===== src/rtl/canvas_arbiter.sv =====
// Single-port canvas RAM arbiter: recognizer read > clear sweep > pen draw.
// Define CANVAS_ARB_STATS_EN to add the saturating draw_stall_cnt output.
module canvas_arbiter #(
    parameter int ADDR_W = 10,
    parameter int DEPTH  = 1024
) (
    input  logic              clk,
    input  logic              rst,
    input  logic              rd_en,
    input  logic [ADDR_W-1:0] rd_addr,
    output logic              rd_data,
    input  logic              draw_req,
    input  logic [ADDR_W-1:0] draw_addr,
    input  logic              draw_data,
    output logic              draw_grant,
    input  logic              clear_req,
    output logic              clear_busy,
    output logic              clear_done,
    output logic [1:0]        owner,
    output logic [ADDR_W-1:0] mem_addr,
    output logic              mem_we,
    output logic              mem_wdata,
    input  logic              mem_rdata
`ifdef CANVAS_ARB_STATS_EN
    ,
    output logic [15:0]       draw_stall_cnt
`endif
);

    typedef enum logic [1:0] {C_IDLE, C_PEND, C_RUN} clr_state_e;
    typedef enum logic [1:0] {
        OWN_IDLE  = 2'd0,
        OWN_READ  = 2'd1,
        OWN_CLEAR = 2'd2,
        OWN_DRAW  = 2'd3
    } owner_e;

    localparam logic [ADDR_W-1:0] LAST_ADDR = ADDR_W'(DEPTH - 1);

    clr_state_e        state_q, state_d;
    logic [ADDR_W-1:0] clr_cnt_q, clr_cnt_d;
    logic              done_q, done_d;
    owner_e            own;

    // NOTE: state flops use non-blocking assignments so every flop samples pre-edge values.
    always_ff @(posedge clk) begin
        if (!rst) begin
            state_q   <= C_IDLE;
            clr_cnt_q <= '0;
            done_q    <= 1'b0;
        end else begin
            state_q   <= state_d;
            clr_cnt_q <= clr_cnt_d;
            done_q    <= done_d;
        end
    end

    // NOTE: every output of a combinational block gets a default first, so no latch is inferred.
    always_comb begin
        state_d   = state_q;
        clr_cnt_d = clr_cnt_q;
        done_d    = 1'b0;
        unique case (state_q)
            C_IDLE: if (clear_req) state_d = C_PEND;
            C_PEND: begin
                if (!rd_en) begin
                    state_d   = C_RUN;
                    clr_cnt_d = '0;
                end
            end
            C_RUN: begin
                // A read cycle simply holds the sweep position.
                if (!rd_en) begin
                    if (clr_cnt_q == LAST_ADDR) begin
                        state_d   = C_IDLE;
                        clr_cnt_d = '0;
                        done_d    = 1'b1;
                    end else begin
                        clr_cnt_d = clr_cnt_q + 1'b1;
                    end
                end
            end
            default: state_d = C_IDLE;
        endcase
    end

    always_comb begin
        own        = OWN_IDLE;
        mem_addr   = '0;
        mem_we     = 1'b0;
        mem_wdata  = 1'b0;
        draw_grant = 1'b0;
        if (!rst) begin
            own = OWN_IDLE;
        end else if (rd_en) begin
            own      = OWN_READ;
            mem_addr = rd_addr;
        end else if (state_q == C_RUN) begin
            own      = OWN_CLEAR;
            mem_addr = clr_cnt_q;
            mem_we   = 1'b1;
        end else if (draw_req) begin
            own        = OWN_DRAW;
            mem_addr   = draw_addr;
            mem_we     = 1'b1;
            mem_wdata  = draw_data;
            draw_grant = 1'b1;
        end
    end

    assign owner      = own;
    assign rd_data    = mem_rdata;
    assign clear_busy = rst && (state_q != C_IDLE);
    assign clear_done = rst && done_q;

`ifdef CANVAS_ARB_STATS_EN
    logic [15:0] stall_q, stall_d;

    always_comb begin
        stall_d = stall_q;
        if (draw_req && !draw_grant && (stall_q != 16'hFFFF)) stall_d = stall_q + 16'd1;
    end

    always_ff @(posedge clk) begin
        if (!rst) stall_q <= '0;
        else      stall_q <= stall_d;
    end

    assign draw_stall_cnt = rst ? stall_q : 16'd0;
`endif

endmodule


===== config.mk =====
export PLATFORM = asap7
export DESIGN_NAME = canvas_arbiter
export DESIGN_NICKNAME = d
export VERILOG_FILES = /design/src/rtl/canvas_arbiter.sv
export SDC_FILE = /design/constraint.sdc
export NUM_CORES = 1
export LEC_CHECK = 0
export BUFFER_PORTS_ARGS = -buffer_cell BUFx2_ASAP7_75t_R
export CORE_MARGIN = 0.5
export CORE_UTILIZATION = 51
export CORNER = BC
export DETAILED_ROUTE_END_ITERATION = 10
export PLACE_DENSITY = 0.9
export SYNTH_ARGS = -nofsm -noshare
export SYNTH_HDL_FRONTEND = slang
export SYNTH_SLANG_ARGS = --single-unit

===== constraint.sdc =====
# times in ps, capacitances in fF
create_clock -name clk -period 371 [get_ports clk]
set_clock_uncertainty 15 [all_clocks]
set_input_delay 18.55 -clock clk [delete_from_list [all_inputs] [get_ports clk]]
set_output_delay 18.55 -clock clk [all_outputs]
set_load 1 [all_outputs]

===== asap7_excerpts/config.mk =====
# Excerpt of asap7/config.mk
# A value set with ?= is a default, which the design's own settings replace.
export DONT_USE_CELLS          = *x1p*_ASAP7* *xp*_ASAP7*
export DONT_USE_CELLS          += SDF* ICG*
export MIN_ROUTING_LAYER       ?= M2
export MIN_CLK_ROUTING_LAYER   ?= M4
export MAX_ROUTING_LAYER       ?= M7

===== asap7_excerpts/tech.lef =====
# Excerpt of asap7/lef/asap7_tech_1x_201209.lef
LAYER M2
  TYPE ROUTING ;
  DIRECTION HORIZONTAL ;
  WIDTH 0.018 ;
  PITCH 0.045 0.036 ;
END M2
LAYER M3
  TYPE ROUTING ;
  DIRECTION VERTICAL ;
  PITCH 0.036 ;
  WIDTH 0.018 ;
END M3
LAYER M4
  TYPE ROUTING ;
  DIRECTION HORIZONTAL ;
  PITCH 0.048 ;
  WIDTH 0.024 ;
END M4
LAYER M5
  TYPE ROUTING ;
  DIRECTION VERTICAL ;
  PITCH 0.048 ;
  WIDTH 0.024 ;
END M5
LAYER M6
  TYPE ROUTING ;
  DIRECTION HORIZONTAL ;
  PITCH 0.064 ;
  WIDTH 0.032 ;
END M6
LAYER M7
  TYPE ROUTING ;
  DIRECTION VERTICAL ;
  PITCH 0.064 ;
  WIDTH 0.032 ;
  TYPE ROUTING ;
  DIRECTION VERTICAL ;
END M7
# Excerpt of asap7/lef/asap7sc7p5t_28_R_1x_220121a.lef
SITE asap7sc7p5t
  CLASS CORE ;
  SIZE 0.054 BY 0.270 ;
END asap7sc7p5t

===== asap7_excerpts/setRC.tcl =====
# Excerpt of asap7/setRC.tcl
# kohm/um and fF/um, for estimates until the routed wires are extracted.
set_layer_rc -layer M2 -resistance 4.62311E-02 -capacitance 1.84542E-01
set_layer_rc -layer M3 -resistance 3.63251E-02 -capacitance 1.53955E-01
set_layer_rc -layer M4 -resistance 2.03083E-02 -capacitance 1.89434E-01
set_layer_rc -layer M5 -resistance 1.93005E-02 -capacitance 1.71593E-01
set_layer_rc -layer M6 -resistance 1.18619E-02 -capacitance 1.76146E-01
set_layer_rc -layer M7 -resistance 1.25311E-02 -capacitance 1.47030E-01
set_wire_rc -signal -resistance 3.23151E-02 -capacitance 1.73323E-01
set_wire_rc -clock -resistance 5.13971E-02 -capacitance 1.44549E-01

===== asap7_excerpts/cells.lib =====
/* An excerpt, not the whole library; the values are those that the flow read. It holds, for a
   selection of cell families, the type with the most instances after synthesis (run 1). Some cells
   of the worst setup path after layout (run 1) are included. Some of that path's arcs have their
   delay table, with only the index points near the path's slews and loads. Where several tables fit
   an arc's edges, the slowest sets its delay; tables that set no delay on this path are left out.
   The other tables are samples, cut to their first index points. All files have the units and
   conditions of the first. Other cells, attributes and tables are omitted. */
/* asap7/lib/NLDM/asap7sc7p5t_AO_RVT_FF_nldm_211120.lib.gz */
library (asap7sc7p5t_AO_RVT_FF_nldm_211120) {
  delay_model : table_lookup;
  capacitive_load_unit (1,ff);
  leakage_power_unit : "1pW";
  time_unit : "1ps";
  voltage_unit : "1V";
  nom_temperature : 0;
  nom_voltage : 0.77;
  operating_conditions (PVT_0P77V_0C) {
    process : 1;
    temperature : 0;
    voltage : 0.77;
  }
  lu_table_template (delay_template_7x7_x1) {
    variable_1 : input_net_transition;
    variable_2 : total_output_net_capacitance;
  }
  cell (AO222x2_ASAP7_75t_R) {
    area : 0.17496;
    pin (Y) {
      direction : output;
      function : "(A1 * A2) + (B1 * B2) + (C1 * C2)";
      timing () {
        related_pin : "A2";
        timing_sense : positive_unate;
        timing_type : combinational;
        when : "(A1 * !B1 * !B2 * !C1 * !C2)";
        cell_rise (delay_template_7x7_x1) {
          index_1 ("40, 80");
          index_2 ("1.44, 2.88");
          values ( \
            "26.1306, 28.8783", \
            "31.2401, 33.9986" \
          );
        }
      }
    }
    pin (A1) {
      direction : input;
      capacitance : 0.612009;
    }
    pin (A2) {
      direction : input;
      capacitance : 0.577875;
    }
    pin (B1) {
      direction : input;
      capacitance : 0.608173;
    }
    pin (B2) {
      direction : input;
      capacitance : 0.561761;
    }
    pin (C1) {
      direction : input;
      capacitance : 0.652363;
    }
    pin (C2) {
      direction : input;
      capacitance : 0.609353;
    }
  }
}
/* asap7/lib/NLDM/asap7sc7p5t_INVBUF_RVT_FF_nldm_220122.lib.gz */
library (asap7sc7p5t_INVBUF_RVT_FF_nldm_211120) {
  lu_table_template (delay_template_7x7_x1) {
    variable_1 : input_net_transition;
    variable_2 : total_output_net_capacitance;
  }
  cell (INVx1_ASAP7_75t_R) {
    area : 0.04374;
    leakage_power () {
      value : 32.6162;
    }
    pin (Y) {
      direction : output;
      function : "!A";
      timing () {
        related_pin : "A";
        timing_sense : negative_unate;
        timing_type : combinational;
        cell_fall (delay_template_7x7_x1) {
          index_1 ("10, 20, 40, 80");
          index_2 ("1.44, 2.88, 5.76, 11.52");
          values ( \
            "7.93671, 11.3697, 17.9746, 31.2557", \
            "10.1602, 14.3589, 21.2492, 34.4354", \
            "13.0167, 18.6943, 27.2499, 40.9069", \
            "16.525, 24.021, 35.6269, 53.035" \
          );
        }
      }
    }
    pin (A) {
      direction : input;
      capacitance : 0.683716;
    }
  }
}
/* asap7/lib/NLDM/asap7sc7p5t_SIMPLE_RVT_FF_nldm_211120.lib.gz */
library (asap7sc7p5t_SIMPLE_RVT_FF_nldm_250407) {
  lu_table_template (delay_template_7x7) {
    variable_1 : input_net_transition;
    variable_2 : total_output_net_capacitance;
  }
  cell (AND2x2_ASAP7_75t_R) {
    area : 0.08748;
    cell_leakage_power : 91.3895;
    leakage_power () {
      value : 91.3895;
    }
    pin (Y) {
      direction : output;
      function : "(A * B)";
    }
    pin (A) {
      direction : input;
      capacitance : 0.565527;
    }
    pin (B) {
      direction : input;
      capacitance : 0.577011;
    }
  }
  cell (NAND2x1_ASAP7_75t_R) {
    area : 0.08748;
    pin (Y) {
      direction : output;
      function : "(!A) + (!B)";
      timing () {
        related_pin : "B";
        timing_sense : negative_unate;
        timing_type : combinational;
        cell_rise (delay_template_7x7) {
          index_1 ("10, 20, 40, 80");
          index_2 ("0.72, 1.44");
          values ( \
            "7.80387, 9.91639", \
            "10.0462, 12.84", \
            "13.3297, 16.99", \
            "18.2496, 23.0692" \
          );
        }
      }
    }
    pin (A) {
      direction : input;
      capacitance : 1.07898;
    }
    pin (B) {
      direction : input;
      capacitance : 1.08055;
    }
  }
}
/* asap7/lib/NLDM/asap7sc7p5t_SEQ_RVT_FF_nldm_220123.lib */
library (asap7sc7p5t_SEQ_RVT_FF_nldm_220123) {
  lu_table_template (delay_template_7x7) {
    variable_1 : input_net_transition;
    variable_2 : total_output_net_capacitance;
  }
  power_lut_template (passive_power_template_7x1) {
    variable_1 : input_transition_time;
  }
  cell (DFFHQNx1_ASAP7_75t_R) {
    area : 0.2916;
    leakage_power () {
      value : 150.698;
    }
    pin (QN) {
      direction : output;
      function : "IQN";
      timing () {
        related_pin : "CLK";
        timing_sense : non_unate;
        timing_type : rising_edge;
        cell_rise (delay_template_7x7) {
          index_1 ("10, 20");
          index_2 ("2.88, 5.76");
          values ( \
            "44.0722, 53.2093", \
            "46.6707, 55.7888" \
          );
        }
      }
    }
    pin (CLK) {
      direction : input;
      capacitance : 0.52201;
      internal_power () {
        when : "(!D * !QN)";
        fall_power (passive_power_template_7x1) {
          index_1 ("5, 10");
          values ( \
            "0.729938, 0.724046" \
          );
        }
      }
    }
    pin (D) {
      direction : input;
      capacitance : 0.62135;
    }
    ff (IQN,IQNN) {
      clocked_on : "CLK";
      next_state : "!D";
    }
  }
}

======== Word level (Yosys, flattened, before mapping) ========
Cells that the tools add are included.
Widths: inputs -> output; s select.
storage, ports and cells
  logic and storage cells ................. 50
  register bits after elaboration ......... 13
operators by class
  bitwise gates (word level) .............. 2
  add/sub/neg operators ................... 1
  reductions and logical operators ........ 8
  equality and inequality tests ........... 7
  multiplexer cells ....................... 29
operators by type and width
  kind                   number
  $mux 10                7
  $pmux 10 s2            1
  $mux 2                 8
  $mux 1                 12
  $add 10x1->10 const B  1
  $eq 10x10->1 const B   1
  $ne 2x2->1 const B     4
  $pmux 2 s3             1
  $reduce_and 4->1       1
  $reduce_bool 2->1      2
  $reduce_and 3->1       1
  $reduce_or 3->1        1
  $eq 2x1->1 const B     1
  $eq 2x2->1 const B     1
  $logic_and 1x1->1      2
  $logic_not 2->1        1
  $not 1->1              2

======== Longest topological paths before layout ========
Gate-level depths: netlist (run 1).
  depth after elaboration ................. 4
  mapped depth ............................ 6

======== Worst setup path after synthesis (run 1) ========
OpenSTA, ideal clock, no wires.
  path kind ............................... register to output
  from .................................... register state_q[1]
  to ...................................... output port owner[1]
  buffers on the path ..................... 2
  data required time ...................... 337.4 ps
  cell stages (with the launch flop) ...... 6
  arrival ................................. 148.3 ps
  path slack .............................. 189.1 ps
  cell sequence ........................... DFFHQNx1 -> INVx1 -> AND3x1 -> BUFx2 -> AO21x1 -> BUFx2
between the ends
  cells in the longest elaborated chain, start to end .. 4
RTL lines
  element                   line  source
  start: declaration        40    clr_state_e state_q, state_d;
  start signal: assignment  52    state_q <= state_d;
  $eq 2x2->1                98    end else if (state_q == C_RUN) begin
  $mux 2                    98
  $mux 2                    95    end else if (rd_en) begin
  $mux 2                    93    if (!rst) begin
  end: declaration          19    output logic [1:0] owner,
No other way between the ends.

======== Worst setup path after layout (run 1) ========
  from .................................... register state_q[1]
  to ...................................... output port mem_addr[4]
between the ends
  cells in the longest elaborated chain, start to end .. 4
RTL lines
  element           line  source
  $eq 2x2->1        98
  $mux 10           98
  $mux 10           95
  $mux 10           93
  end: declaration  20    output logic [ADDR_W-1:0] mem_addr,
No other way between the ends.

======== Cells and area after synthesis (run 1), for the excerpt's cell types ========
cells by type
  cell              number  area (µm²)
  INVx1             14      0.612
  DFFHQNx1          13      3.791
  AND2x2            12      1.050
  AO222x2           10      1.750
  NAND2x1           5       0.437
  other types (19)  47      4.884
  total             101     12.524

======== Worst setup path after layout (run 1), arc by arc ========
With extracted wires. A load is pins plus wire; the timer also models wire resistance, so a delay can differ from the table's value at that load.
start of the path
  path kind ............................... register to output
  launch clock arrival .................... 30.4 ps
arcs
  cell      arc        transitions   wire delay to the input (ps)  slew at the input (ps)  load capacitance (fF)  cell delay (ps)  output arrival (ps)
  DFFHQNx1  CLK to QN  rise to rise  0.0                           17.8                    4.47                   51.0             81.4
  INVx1     A to Y     rise to fall  0.3                           36.1                    5.31                   24.5             106.2
  NAND2x1   B to Y     fall to rise  0.5                           34.3                    1.37                   15.4             122.2
  AND3x1    B to Y     rise to rise  0.1                           21.8                    7.94                   40.0             162.2
  AO222x2   A2 to Y    rise to rise  1.8                           53.4                    0.70                   26.4             190.4
  BUFx2     A to Y     rise to rise  0.1                           8.7                     1.15                   13.5             204.0
at the end point
  arrival ................................. 204.1 ps
  data required time ...................... 337.5 ps
  path slack .............................. 133.4 ps

==> results of run 1 <==
worst max-delay path: stages, from the launching register on:
cell and delay, ps:
DFFHQNx1 51, INVx1 24, NAND2x1 15, AND3x1 40, AO222x2 26, BUFx2 13
cells by family (layout without fill, tap and decap cells):
logic type | Yosys count | count (layout) | share of synthesized area
buffers and inverters | 21 | 61 | 0.09895
and+or+nand+nor | 43 | 43 | 0.3190
AOI/OAI and AO/OA | 19 | 19 | 0.2107
DFF | 13 | 13 | 0.3027
xor gates and xnor gates | 5 | 5 | 0.06868
through the flow:
step	std cells	cell area (um2)	power, W	setup WS [ps]	utilization
global route	177	16.37	0.0001174	123.5	0.6856
finish	177	16.37	0.0001140	133.4	0.6856
detailed placement	172	16.01	0.00008378	170.1	0.6703
floorplan	101	12.52	0.00007450	189.1	-
global placement	172	16.01	0.00008346	173.4	0.6703
CTS	177	16.37	0.0001146	133.7	0.6856
what timing repair did:
action                    in CTS  in global routing
gates resized for setup        0                  0
hold endpoints to repair       2                  0
hold buffers                   1                  0
setup buffers                  0                  0
layer usage:
| layer | vias up | part of all wire | routed length, um |
|---|---|---|---|
| M7 | - | 0 | 0 |
| M6 | 0 | 0 | 0 |
| M5 | 0 | 0.055 | 13 |
| M4 | 26 | 0.11 | 27 |
| M3 | 76 | 0.48 | 113 |
| M2 | 529 | 0.34 | 81 |
| M1 | 439 | - | - |
placed cells by master, fill, tap and decap left out:
| cell | synthesis | routed |
|---|---|---|
| AND2x2 | 12 | 12 |
| AND2x4 | 1 | 1 |
| AND3x1 | 9 | 9 |
| AND3x2 | 1 | 1 |
| AND4x1 | 1 | 1 |
| AO21x1 | 4 | 4 |
| AO222x2 | 10 | 10 |
| AO32x1 | 1 | 1 |
| BUFx2 | 3 | 47 |
| DFFHQNx1 | 13 | 13 |
| INVx1 | 14 | 14 |
| NAND2x1 | 5 | 5 |
| NOR2x1 | 1 | 1 |
| OA21x2 | 3 | 3 |
| OAI21x1 | 1 | 1 |
| OR2x2 | 1 | 1 |
| OR3x1 | 4 | 4 |
| OR3x2 | 1 | 1 |
| OR4x1 | 5 | 5 |
| OR5x1 | 2 | 2 |
| XNOR2x1 | 4 | 4 |
| XNOR2x2 | 1 | 1 |
final timing paths:
kind / cells after the start / slack (ps) / from / endpoint
setup / recovery: 5 / 133 / state_q[1] / mem_addr[4]
hold / removal: 3 / 2 / rst / clr_cnt_q[0]
setup reg to reg: 4 / 186 / state_q[0] / clr_cnt_q[5]
hold reg to reg: 2 / 35 / clr_cnt_q[9] / done_q
power by group:
part	internal [W]	total, W	switching [W]	leakage [nW]
sequential	0.0000538	0.0000556	0.00000173	2.14
combinational	0.0000155	0.0000264	0.0000109	7.64
clock	0.0000143	0.0000320	0.0000176	0.174
total	0.0000837	0.000114	0.0000303	9.96
final cells by class:
| cell class | count | share of cell area |
|---|---|---|
| repair buffers | 43 | 0.1915 |
| multi-input cells | 67 | 0.4577 |
| clock buffers | 4 | 0.01781 |
| inverters | 14 | 0.03740 |
| flip-flops and latches | 13 | 0.2315 |
| well taps | 36 | 0.06411 |
registers in the layout, summed over array words and instances, names as in the netlist:
name       count
clr_cnt_q     10
state_q        2
done_q         1
==> impl_metrics.yaml, run 1 <==
outcome:
  status: "finished, final reports clean"
worst_setup_path:
  crit_path_start_kind: "register"
  worstPathRequired_ps: 337
  crit_type: "reg2out"
  cp-end-kind: "primary output"
  crit_path_max_fanout: 12
  cp.arrival_ps: 204
place:
  io_buffers: 42
  gp_congestion: 0.5132
  dpl.hpwl_um: 196.9
grt:
  grt_max_degree: 13
  grt_pass1_wl_um: 396
  grt_util_m2: 0.1695
  grt_pass1_vias: 1022
  track_usage: 0.08687
  grt_util_m4: 0.03056
  use_m3: 0.1810
  grt_most_used_layer: "M3"
  grt-ovfl-total: 0
synthesis:
  synth_top_cell_by_area: "DFFHQNx1"
  syn-num-nets: 128
  synth_seq_cells: 13
  yosysUniqueCellTypes: 24
  netlist_instances: 101
  avgSynthCellArea_um2: 0.1240
  synth_top_flop_cell: "DFFHQNx1"
  synth_area_leaders: "DFFHQNx1, AO222x2, AND2x2"
  synth_warnings: 1
  seq_area_frac_synth: 0.3027
  synth_async_sr_flop_share: 0
  synth_common_cells: "INVx1, DFFHQNx1, AND2x2"
  netlist_area_um2: 12.52
  synth_top_area_share: 0.3027
  synth_most_common_cell: "INVx1"
drt:
  drcViolationCount: 0
  via_count: 1070
  ant_nets: 0
  wl_per_cell_um: 1.333
  drtIter0Drc: 38
  vias_per_cell: 6.045
  routed_wirelength_um: 236
  first_pass_iters: 2
sta:
  hold_violations: 0
  slew-limit-headroom: 0.8181
  final-max-slew-violation-count: 0
  worst_pin_slew_ps: 58.22
  fin_setup_tns_ps: 0
  fmax_mhz: 4208
  holdWs_ps: 2.452
  setup_viol: 0
  period_share: 0.6405
  grt_setup_unrepaired: "false"
  period_needed_ps: 237.6
cells_and_area:
  regArea_um2: 3.791
  nets: 169
  diodes: 0
  fillCellCount: 119
  area_delta_synth_final_pct: 30.74
  drive_gt1_frac: 0.5461
  multi_input_area_um2: 7.494
clock_network:
  cts_tree: "done"
  root_buffer: "BUFx2"
  clock-sinks: 13
  clk_latency_ps: 31
  path_clk_slew_ps: 18
  clk_path_buf_depth: 2
  h-tree-depth: 1
  cts_buffers: 3
floorplan:
  start_util: 0.5244
  dieHeight_um: 5.955
  die_area_um2: 35.46
  die_x_um: 5.955
  num_io_pins: 45
  num_rows: 18
  core_area_um2: 23.88
worst_hold_path:
  hold_path_class: "in2reg"
power_and_ir_drop:
  leakagePower_nw: 9.958
  peakVddDrop_uv: 2291
  pwr_density_cell_nw_per_um2: 6961
run:
  maxCapViolCount: 0
Power figures use the tool's default switching activity.
==> inputs of run 2 (changes only) <==
- CORE_UTILIZATION: 51 -> 47
- PLACE_DENSITY: 0.9 -> 0.85
- clock period: 371 -> 230 ps (I/O delays scaled with it)
==> run 2 against run 1 <==
  * Core utilization down 0.53 points
  * Worst setup slack got worse by 130 ps
  * Die area increased by 7.1%
  * Final area up 2.5%
  * Cell count rose by 1.7%
  * Via count is 0.47% higher
  * Critical path type unchanged
  * Sequential power is 61% higher
  * Critical path depth did not move
==> impl_metrics.yaml, run 2 (synthesized netlist as in run 1, its figures left out) <==
worst_hold_path:
  min-delay-start: "rd_en"
  holdPathStages: 4
  min_to: "clr_cnt_q[1]"
  hold_path_class: "in2reg"
clock_network:
  cts_tree: "done"
  clock-sinks: 13
  clk_path_buf_depth: 2
  root_buffer: "BUFx2"
  path_clk_slew_ps: 19
  clk_latency_ps: 31
  post_cts.repair.setup_buffers: 0
  cts_buffers: 3
  h-tree-depth: 1
cells_and_area:
  reg.largest.list: "clr_cnt_q: 10 flops, state_q: 2 flops, done_q: 1 flops"
  drive_gt1_frac: 0.5694
  area_delta_synth_final_pct: 34.00
  instances_no_fill: 180
  mostFrequentLayoutCells: "BUFx2, INVx1, DFFHQNx1"
  top_register: "clr_cnt_q"
  largest_register_ffs: 10
  final_common_cell: "BUFx2"
  final_area_um2: 16.78
  nets: 172
  diodes: 0
drt:
  drtIter0Drc: 13
  wl_per_cell_um: 1.394
  via_count: 1075
  first_pass_iters: 3
  routed_wirelength_um: 251
  ant_nets: 0
  vias_per_cell: 5.972
  drcViolationCount: 0
grt:
  grt_util_m2: 0.1763
  use_m3: 0.1665
  track_usage: 0.08237
  grt-ovfl-total: 0
  grt_util_m4: 0.02959
  grt_pass1_wl_um: 387
  grt_most_used_layer: "M2"
  grt_max_degree: 13
  grt_pass1_vias: 980
worst_setup_path:
  worstPathRequired_ps: 204
  r2r_end: "clr_cnt_q[5]"
  cp-end-kind: "primary output"
  crit_path_start_kind: "register"
  worstReg2RegStart: "state_q[0]"
  crit_type: "reg2out"
  crit_path_start: "state_q[1]"
  cp.arrival_ps: 198
  crit_path_max_fanout: 12
  r2r_slack_ps: 43
  worstRegToRegCells: 4
floorplan:
  die_x_um: 6.162
  num_rows: 18
  core_area_um2: 24.67
  die_area_um2: 37.97
  start_util: 0.5077
  num_io_pins: 45
  dieHeight_um: 6.162
place:
  io_buffers: 42
  dpl.hpwl_um: 201.2
  place_ws_ps: 35.41
  gp_congestion: 0.5111
  dpl_cell_area_um2: 16.01
  dpl.cell_count: 172
sta:
  setup_viol: 0
  hold_violations: 0
  fmax_mhz: 4462
  fin_setup_tns_ps: 0
  worst_pin_slew_ps: 52.53
  final-max-slew-violation-count: 0
  slew-limit-headroom: 0.8358
  period_share: 0.9744
  fin_ws_ps: 5.893
  holdWs_ps: 2.550
  grt_setup_unrepaired: "false"
  period_needed_ps: 224.1
run:
  maxCapViolCount: 0
outcome:
  status: "finished, final reports clean"
power_and_ir_drop:
  leakagePower_nw: 10.32
  peakVddDrop_uv: 6136
  pwr_density_cell_nw_per_um2: 12560
-- run 2: cell count changes in the layout (fill, tap and decap cells not counted), sizes merged --
cell and change:
BUF +3
-- run 2: timing repair --
action,in CTS,in global routing
resized for setup,1,1
cloned,0,0
hold buffers,4,0
hold endpoints to repair,3,0
setup endpoints to repair,10,10
-- run 2: layout make-up --
cell class	instances	area, um2
Clock buffer	4	0.4520
Multi-Input combinational cell	67	7.523
Sequential cell	13	3.791
Inverter	14	0.6124
Tap cell	36	1.050
Timing Repair Buffer	46	3.353
Fill cell	149	7.888
-- run 2: power breakdown --
group | switching [W] | internal [W]
sequential | 0.00000280 | 0.0000868
clock | 0.0000299 | 0.0000468
combinational | 0.0000182 | 0.0000263
-- run 2: worst max path at each step --
stage,to,slack [ps],cells after the start
final,mem_addr[4],6,5
after global placement,mem_addr[5],40,5
after detailed placement,mem_addr[1],35,5
after global routing,mem_addr[3],0.6,5
after floorplan,owner[1],55,5
after CTS,mem_addr[1],5,4
-- run 2: layer usage --
layer | vias to the layer above | routed length (um)
M5 | 0 | 8
M4 | 26 | 34
M1 | 445 | -
M2 | 533 | 86
M7 | - | 0
M3 | 71 | 121
M6 | 0 | 0
-- run 2: metrics by stage --
stage	total power [W]	util
after floorplan	0.0001202	-
after global placement	0.0001348	0.6489
after detailed placement	0.0001352	0.6489
after CTS	0.0002110	0.6797
after global routing	0.0002149	0.6803
final	0.0002108	0.6803
-- run 2: critical path: stages, from the launching register on --
cell	delay, ps
DFFHQNx1	52
INVx1	25
NAND2x1	17
AND3x2	35
AO222x2	23
BUFx2	13
==> inputs of run 3 (changes only) <==
- BUFFER_PORTS_ARGS: -buffer_cell BUFx2_ASAP7_75t_R -> -buffer_cell BUFx3_ASAP7_75t_R
- SLEW_MARGIN: unset -> 20
==> run 3 against run 2 <==
  * Core utilization increased by 1.8 points
  * Count of clock-buffer cells in the layout is the same
  * Die area unchanged
  * Worst setup slack better by 3.5 ps
  * Flip-flop and latch count unchanged
  * Maximum frequency rose by 1.6%
  * Sequential power about the same
  * Combinational power is 13% higher
  * Critical endpoint unchanged
  * Largest power group unchanged
==> impl_metrics.yaml, run 3 (synthesized netlist as in run 1, its figures left out) <==
worst_hold_path:
  min-delay-start: "rst"
  min_to: "clr_cnt_q[0]"
  holdPathStages: 4
  hold_path_class: "in2reg"
grt:
  grt_max_degree: 13
  track_usage: 0.08706
  grt-ovfl-total: 0
  grt_pass1_vias: 1040
  grt_pass1_wl_um: 412
drt:
  vias_per_cell: 6.161
  first_pass_iters: 2
  drtIter0Drc: 32
  ant_nets: 0
  routed_wirelength_um: 250
  wl_per_cell_um: 1.389
  drcViolationCount: 0
  wl_m2_um: 87
  via_count: 1109
  dr_wl_m3_um: 115
  wl_m4_um: 33
clock_network:
  cts_buffers: 3
  cts_tree: "done"
  clk_latency_ps: 30
  h-tree-depth: 1
  clk_path_buf_depth: 2
  path_clk_slew_ps: 17
  root_buffer: "BUFx2"
  clock-sinks: 13
  post_cts.repair.setup_buffers: 0
sta:
  hold_violations: 0
  period_share: 0.9591
  worst_pin_slew_ps: 51.62
  period_needed_ps: 220.6
  fmax_mhz: 4533
  final-max-slew-violation-count: 0
  setup_viol: 0
  grt_setup_unrepaired: "false"
  slew-limit-headroom: 0.8387
  fin_setup_tns_ps: 0
floorplan:
  core_area_um2: 24.67
  dieHeight_um: 6.162
  num_io_pins: 45
  die_area_um2: 37.97
  start_util: 0.5077
  num_rows: 18
  die_x_um: 6.162
cells_and_area:
  drive_gt1_frac: 0.5694
  area_delta_synth_final_pct: 37.60
  largest_register_ffs: 10
  reg.largest.list: "clr_cnt_q: 10 flops, state_q: 2 flops, done_q: 1 flops"
  top_register: "clr_cnt_q"
  final_common_cell: "BUFx3"
  fillCellCount: 144
  nets: 172
  diodes: 0
  mostFrequentLayoutCells: "BUFx3, INVx1, DFFHQNx1"
power_and_ir_drop:
  pwr_density_cell_nw_per_um2: 11050
  peakVddDrop_uv: 4619
  p_total_w: 0.0001904
  leakagePower_nw: 11.12
worst_setup_path:
  cp-end-kind: "primary output"
  crit_path_start_kind: "register"
  crit_buf_inv: 2
  r2r_end: "clr_cnt_q[5]"
  crit_type: "reg2out"
  worstReg2RegStart: "state_q[0]"
  crit_path_max_fanout: 12
  r2r_slack_ps: 45
  critPathTopFamily: "flip-flops"
  slowest_delay_ps: 51
  path_cells: "INVx1 > NAND2x1 > AND3x2 > AO222x2 > BUFx3"
  worstPathRequired_ps: 204
  worstRegToRegCells: 4
  crit_slowest_cell: "DFFHQNx1"
  cp.arrival_ps: 194
outcome:
  status: "finished, final reports clean"
place:
  gp_congestion: 0.5169
  io_buffers: 42
  dpl.hpwl_um: 201.4
run:
  maxCapViolCount: 0
==> run 3: tightest hold or removal path: cells and delay by family <==
family,cells,cell delay [ps]
buffers and inverters,3,40
AOI/OAI and AO/OA,1,12
==> run 3: per-stage QoR <==
| step | std cells | cell area (um2) | hold slack, ps | setup WS (ps) | util |
|---|---|---|---|---|---|
| finish | 180 | 17.23 | 5.944 | 9.409 | 0.6986 |
| global route | 180 | 17.23 | 4.434 | 1.050 | 0.6986 |
| CTS | 180 | 17.20 | 4.660 | 0.5692 | 0.6974 |
| detailed placement | 172 | 16.62 | 8.021 | 36.49 | 0.6738 |
| global placement | 172 | 16.62 | 8.021 | 39.54 | 0.6738 |
| floorplan | 101 | 12.52 | 12.70 | 55.17 | - |
==> run 3: layout make-up <==
cell class / instances / area [um2] / share of cell area
inverter: 14 / 0.6124 / 0.03553
tap: 36 / 1.050 / 0.06091
timing repair buffer: 46 / 3.966 / 0.2301
sequential: 13 / 3.791 / 0.2200
clock buffer: 4 / 0.2916 / 0.01692
multi-input combinational: 67 / 7.523 / 0.4365
==> run 3: where the power goes <==
part | internal [W] | switching (W)
Clock | 0.0000231 | 0.0000273
Combinational | 0.0000319 | 0.0000184
Sequential | 0.0000869 | 0.00000275
Total | 0.000142 | 0.0000485
==> run 3: per-layer routing <==
layer	up-vias	track usage	share of wire
M1	443	-	-
M6	0	0	0
M4	25	0.02130	0.13
M5	0	0.03171	0.052
M3	73	0.1728	0.46
M2	568	0.1996	0.35
M7	-	0	0
==> run 3: worst max path at each step <==
stage	start	to	slack, ps	cells past startpoint
final	state_q[1]	mem_addr[4]	9	5
after global placement	state_q[1]	mem_addr[2]	40	5
after detailed placement	state_q[1]	mem_addr[4]	36	5
after global routing	state_q[1]	mem_addr[4]	1	5
after floorplan	state_q[1]	owner[1]	55	5
after CTS	state_q[1]	mem_addr[4]	0.6	5
==> run 3: repair_timing <==
| item | CTS | global route |
|---|---|---|
| gates resized for setup | 0 | 2 |
| setup endpoints to repair | 0 | 11 |
| hold buffers | 4 | 0 |
| hold endpoints to repair | 4 | 0 |
